--- config.mk ---
export PLATFORM = ihp-sg13g2
export DESIGN_NAME = alu_op_encoder
export DESIGN_NICKNAME = d
export VERILOG_FILES = /design/src/rtl/alu_op_pkg.sv /design/src/rtl/alu_op_fifo.sv /design/src/rtl/alu_op_encoder.sv
export SDC_FILE = /design/constraint.sdc
export NUM_CORES = 1
export LEC_CHECK = 0
export ABC_AREA = 0
export BUFFER_PORTS_ARGS = -buffer_cell sg13g2_buf_2
export CAP_MARGIN = 20
export CORE_MARGIN = 20
export CORE_UTILIZATION = 30
export DETAILED_ROUTE_END_ITERATION = 7
export HOLD_SLACK_MARGIN = 0.06
export SYNTH_ARGS = -nofsm -noshare
export SYNTH_HDL_FRONTEND = slang
export SYNTH_HIERARCHICAL = 1
export SYNTH_SLANG_ARGS = --single-unit
--- constraint.sdc ---
create_clock -name clk -period 1.38 [get_ports clk]
set_input_delay 0.276 -clock clk [delete_from_list [all_inputs] [get_ports clk]]
set_output_delay 0.276 -clock clk [all_outputs]
set_load 0.1 [all_outputs]
--- src/rtl/alu_op_pkg.sv ---
// Op-code and request-bit definitions shared by the ALU op encoder and decoder.
// Op codes are request index + 1, which encode_req relies on.
package alu_op_pkg;

   typedef logic [3:0] op_t;

   localparam op_t OP_NOP  = 4'd0;
   localparam op_t OP_NEG  = 4'd1;
   localparam op_t OP_INV  = 4'd2;
   localparam op_t OP_ANDL = 4'd3;
   localparam op_t OP_EQU  = 4'd4;
   localparam op_t OP_ORL  = 4'd5;
   localparam op_t OP_DEC  = 4'd6;
   localparam op_t OP_ADD  = 4'd7;
   localparam op_t OP_SUB  = 4'd8;
   localparam op_t OP_INC  = 4'd9;
   localparam op_t OP_CMP  = 4'd10;
   localparam op_t OP_MULS = 4'd11;

   localparam int REQ_NEG  = 0;
   localparam int REQ_INV  = 1;
   localparam int REQ_ANDL = 2;
   localparam int REQ_EQU  = 3;
   localparam int REQ_ORL  = 4;
   localparam int REQ_DEC  = 5;
   localparam int REQ_ADD  = 6;
   localparam int REQ_SUB  = 7;
   localparam int REQ_INC  = 8;
   localparam int REQ_CMP  = 9;
   localparam int REQ_MULS = 10;
   localparam int REQ_W    = 11;

   // Lowest set bit wins; an all-zero request maps to NOP.
   function automatic op_t encode_req(input logic [REQ_W-1:0] req);
      op_t code;
      code = OP_NOP;
      for (int i = REQ_W - 1; i >= 0; i--) begin
         if (req[i]) code = op_t'(i + 1);
      end
      return code;
   endfunction

   function automatic logic is_multi_hot(input logic [REQ_W-1:0] req);
      return (req & (req - REQ_W'(1))) != '0;
   endfunction

endpackage

--- src/rtl/alu_op_fifo.sv ---
// DEPTH x W synchronous FIFO with combinational head read; push when full and
// pop when empty are ignored, simultaneous push/pop keeps occupancy.
module alu_op_fifo #(
   parameter int DEPTH = 4,
   parameter int W     = 4
) (
   input  logic         clk,
   input  logic         rst,
   input  logic         push,
   input  logic [W-1:0] din,
   input  logic         pop,
   output logic [W-1:0] dout,
   output logic         full,
   output logic         empty
);

   localparam int AW = $clog2(DEPTH);
   localparam logic [AW:0] PTR_ONE = 1;

   logic [AW:0]  wr_ptr;
   logic [AW:0]  rd_ptr;
   logic [W-1:0] mem [DEPTH];
   logic         do_push;
   logic         do_pop;

   // Extra pointer bit distinguishes full from empty when the indices match.
   assign empty   = (wr_ptr == rd_ptr);
   assign full    = (wr_ptr[AW] != rd_ptr[AW]) && (wr_ptr[AW-1:0] == rd_ptr[AW-1:0]);
   assign do_push = push & ~full;
   assign do_pop  = pop & ~empty;
   assign dout    = mem[rd_ptr[AW-1:0]];

   always_ff @(posedge clk) begin
      if (rst) begin
         wr_ptr <= '0;
         rd_ptr <= '0;
      end else begin
         if (do_push) wr_ptr <= wr_ptr + PTR_ONE;
         if (do_pop)  rd_ptr <= rd_ptr + PTR_ONE;
      end
   end

   always_ff @(posedge clk) begin
      if (do_push) mem[wr_ptr[AW-1:0]] <= din;
   end

endmodule

--- src/rtl/alu_op_encoder.sv ---
// Encodes one-hot ALU requests, queues them and issues them with valid/ready,
// stalling for MUL_CYCLES after each MULS. ALU_OP_STATS_EN adds issue_count.
module alu_op_encoder
   import alu_op_pkg::*;
#(
   parameter int DEPTH      = 4,
   parameter int MUL_CYCLES = 3
) (
   input  logic             clk,
   input  logic             rst,
   input  logic             req_valid,
   input  logic [REQ_W-1:0] req,
   output logic             req_ready,
   output logic [3:0]       op,
   output logic             op_valid,
   input  logic             op_ready,
   output logic             busy,
   output logic             err_multi
`ifdef ALU_OP_STATS_EN
   ,
   output logic [15:0]      issue_count
`endif
);

   typedef enum logic [1:0] {IDLE, ISSUE, HOLD} state_t;

   localparam int CW = (MUL_CYCLES > 1) ? $clog2(MUL_CYCLES) : 1;
   typedef logic [CW-1:0] cnt_t;

   state_t state, state_nxt;
   cnt_t   cnt, cnt_nxt;
   op_t    op_nxt;
   logic   op_valid_nxt;
   logic   fifo_pop;
   logic   fifo_full;
   logic   fifo_empty;
   op_t    fifo_dout;
   logic   accept;

   assign req_ready = ~fifo_full;
   assign accept    = req_valid & req_ready;

   // Zero requests are accepted but never enqueued.
   alu_op_fifo #(.DEPTH(DEPTH), .W(4)) u_fifo (
      .clk   (clk),
      .rst   (rst),
      .push  (accept && (req != '0)),
      .din   (encode_req(req)),
      .pop   (fifo_pop),
      .dout  (fifo_dout),
      .full  (fifo_full),
      .empty (fifo_empty)
   );

   always_comb begin
      state_nxt    = state;
      cnt_nxt      = cnt;
      op_nxt       = op;
      op_valid_nxt = op_valid;
      fifo_pop     = 1'b0;
      case (state)
         IDLE: begin
            if (!fifo_empty) begin
               fifo_pop     = 1'b1;
               op_nxt       = fifo_dout;
               op_valid_nxt = 1'b1;
               state_nxt    = ISSUE;
            end
         end
         ISSUE: begin
            if (op_ready) begin
               if (op == OP_MULS) begin
                  op_valid_nxt = 1'b0;
                  cnt_nxt      = cnt_t'(MUL_CYCLES - 1);
                  state_nxt    = HOLD;
               end else if (!fifo_empty) begin
                  fifo_pop = 1'b1;
                  op_nxt   = fifo_dout;
               end else begin
                  op_valid_nxt = 1'b0;
                  state_nxt    = IDLE;
               end
            end
         end
         HOLD: begin
            op_valid_nxt = 1'b0;
            if (cnt == '0) state_nxt = IDLE;
            else           cnt_nxt   = cnt - cnt_t'(1);
         end
         default: begin
            op_valid_nxt = 1'b0;
            state_nxt    = IDLE;
         end
      endcase
   end

   always_ff @(posedge clk) begin
      if (rst) begin
         state     <= IDLE;
         cnt       <= '0;
         op        <= OP_NOP;
         op_valid  <= 1'b0;
         err_multi <= 1'b0;
      end else begin
         state    <= state_nxt;
         cnt      <= cnt_nxt;
         op       <= op_nxt;
         op_valid <= op_valid_nxt;
         if (accept && is_multi_hot(req)) err_multi <= 1'b1;
      end
   end

   assign busy = ~fifo_empty | op_valid | (state == HOLD);

`ifdef ALU_OP_STATS_EN
   always_ff @(posedge clk) begin
      if (rst)                        issue_count <= '0;
      else if (op_valid && op_ready)  issue_count <= issue_count + 16'd1;
   end
`endif

endmodule

==> metrics <==
status finished clean; Placed Instances 251; grt total ovfl 0; CTS Buf Count 9; fillcell total 702; Setup crit start kind register; IO Port Bufs 22; synth top area cells dfrbpq_1, mux2_1, mux4_1; max-fanout violation count 0; Mapped Avg Cell Area 18.7 µm²; Die X 147 µm; Maximum Capacitance Violations 0; Top Ports 23; min Tclk post-route 1.29 ns; GPL Wtd Cong 0.524; Reg power frac 0.605; Area Growth Syn to Fin 22.2%; share of cells above drive strength 1 0.180; top-count cell post-synth dfrbpq_1; Cell Pwr Density 617 mW/mm²; WL final 5300 µm; post-synthesis register bit count 34; dominant cell type by area after synthesis dfrbpq_1; via-per-instance ratio 5.17; cells after synthesis 183; CTS H-tree lvls 3; Critical Path Fanout Max 2; Die Span Y 147 µm; NetSw 584 µW; Starting Density 0.315; row count 27; DR WL/cell 19.9 µm; share of the clock period used by the worst path 0.935; synth cell count leaders dfrbpq_1, mux2_1, a21oi_1; Worst EP arrival 1.01 ns; most used flip-flop cell after synthesis dfrbpq_1; sequential share of the synthesized area 0.488; die area 0.0215 mm²; largest net degree at the start of global routing 9; core area 0.0108 mm²; relative slew slack 0.888; Crit path required time 1.10 ns; tap cells 0; CTS tree done; 1st-pass router iterations 4; Final Hold Fails 0; Clock Skew 0.00607 ns; initial antenna violation count 0; vias in the first global route 1451; clk slew on worst S/H paths 0.04 ns; internal power 1990 µW; All-Layer GR Usage 0.0359; Vias 1381; FMAX 0.775 GHz; crit end category output port; setup_tns 0 ns; Clk pwr share 0.193; CTS Buffer Depth 2; Final Slew Violations 0; first-pass GRT wire length 8510 µm; latest clock arrival within the worst-skew pair 0.23 ns; drt drc 0; worst slew pin tran 0.280 ns; P_leak 0.430 µW; setup violators final 0; synth warn 4; clk root buf buf_4; Cell Area, Synth 0.00341 mm²; Iteration-0 DRC Markers 88; RSZ-0062 raised after global routing false; Yosys cell types 33; nets@finish 278; sw frac 0.227; TritonCTS Sinks 34; Crit Path Category register to output port; worst r2r path cells 8; Antenna Nets Post-Route 0; fraction of power consumed by combinational cells 0.202; Final Non-Filler Cells 267; Antenna diodes 0; Synth top area share 0.488; hold crit path type primary input to register; detailed placer's ending HPWL 4170 µm; Min-Delay Path Depth 2; peak supply drop 0.00765 V; Final Util 0.385
-- routing by layer --
layer   routed length, µm  vias to the layer above  track usage  part of all wire
Metal1                  -                      809            -                 -
Metal2               2730                      566       0.0842              0.52
Metal3               2540                        6       0.0618              0.48
Metal4                 32                        0            0            0.0060
Metal5                  0                        -            0                 0
-- flip-flops by register name, summed over array words and instances, names as in the netlist, named ones only --
| signal | count |
|---|---|
| u_fifo/mem | 16 |
| op | 4 |
| u_fifo/rd_ptr | 3 |
| u_fifo/wr_ptr | 3 |
| cnt | 2 |
| state | 2 |
| err_multi | 1 |
| op_valid | 1 |
-- metrics by stage --
stage | hold WS (ns) | setup WS, ns | area, µm² | total power (µW)
after floorplan | 0.284 | 0.0559 | 3650 | 1960
after global placement | 0.300 | 0.0433 | 3950 | 2060
after detailed placement | 0.298 | 0.0269 | 3950 | 2070
after CTS | 0.248 | 0.0144 | 4130 | 2580
after global routing | 0.256 | 0.00299 | 4170 | 2670
final | 0.239 | 0.0900 | 4170 | 2570
-- timing repair --
item,4_1_cts,5_1_grt
hold buffers,0,0
setup buffers,1,0
endpoints found under the hold margin,0,0
setup endpoints to repair,2,22
pin swaps,1,3
resized for setup,3,8
-- logic make-up after synthesis --
kind of cell / Yosys count / synth area share
muxes: 26 / 0.162
AOI/OAI and AO/OA: 42 / 0.123
buffers and inverters: 17 / 0.0361
and+or+nand+nor: 58 / 0.170
xor gates and xnor gates: 4 / 0.0170
DFF: 34 / 0.488
other: 2 / 0.00425
-- worst max-delay path, stage by stage, from the launching register on --
cell and delay, ns:
dfrbpq_1 0.19, xor2_1 0.13, nor3_2 0.14, nand2b_1 0.09, a21o_1 0.13, buf_8 0.11
-- path summary, 6_finish.rpt --
path | start | endpoint | slack [ns]
setup / recovery | u_fifo/rd_ptr[0] | busy | 0.09
setup reg to reg | u_fifo/rd_ptr[0] | u_fifo/mem[2][2] | 0.12
hold reg to reg | cnt[1] | cnt[1] | 0.31
hold / removal | rst | register | 0.24
-- layout make-up --
type | count | area, µm² | area share
multi-input combinational | 130 | 1620 | 0.389
timing repair buffer | 41 | 397 | 0.0953
sequential | 34 | 1670 | 0.401
clock buffer | 9 | 131 | 0.0313
inverter | 13 | 70.8 | 0.0170
tie | 34 | 247 | 0.0592
clock inverter | 6 | 32.7 | 0.00783
-- power by group through the flow --
stage          Sequential [µW]  Combinational [µW]  Clock (µW)
2_1_floorplan             1640                 319           0
3_3_place_gp              1570                 492           0
3_5_place_dp              1570                 497           0
4_1_cts                   1560                 511         507
5_1_grt                   1570                 558         544
6_report                  1560                 519         496
-- cells in the final DEF (no fill, tap or decap), drive strengths merged, types with 2 or more instances in the layout --
cell,synthesis,final
nand2,6,6
mux2,22,22
a21oi,17,17
inv,13,19
a21o,6,6
nor4,2,2
nor3,6,6
xor2,3,3
nor2b,11,11
buf,4,50
nand2b,3,3
or2,7,7
tiehi,2,34
nand3,2,2
dfrbpq,34,34
or3,7,7
o21ai,14,14
a22oi,4,4
mux4,4,4
nor2,10,10
(Power assumes the default switching activity.)
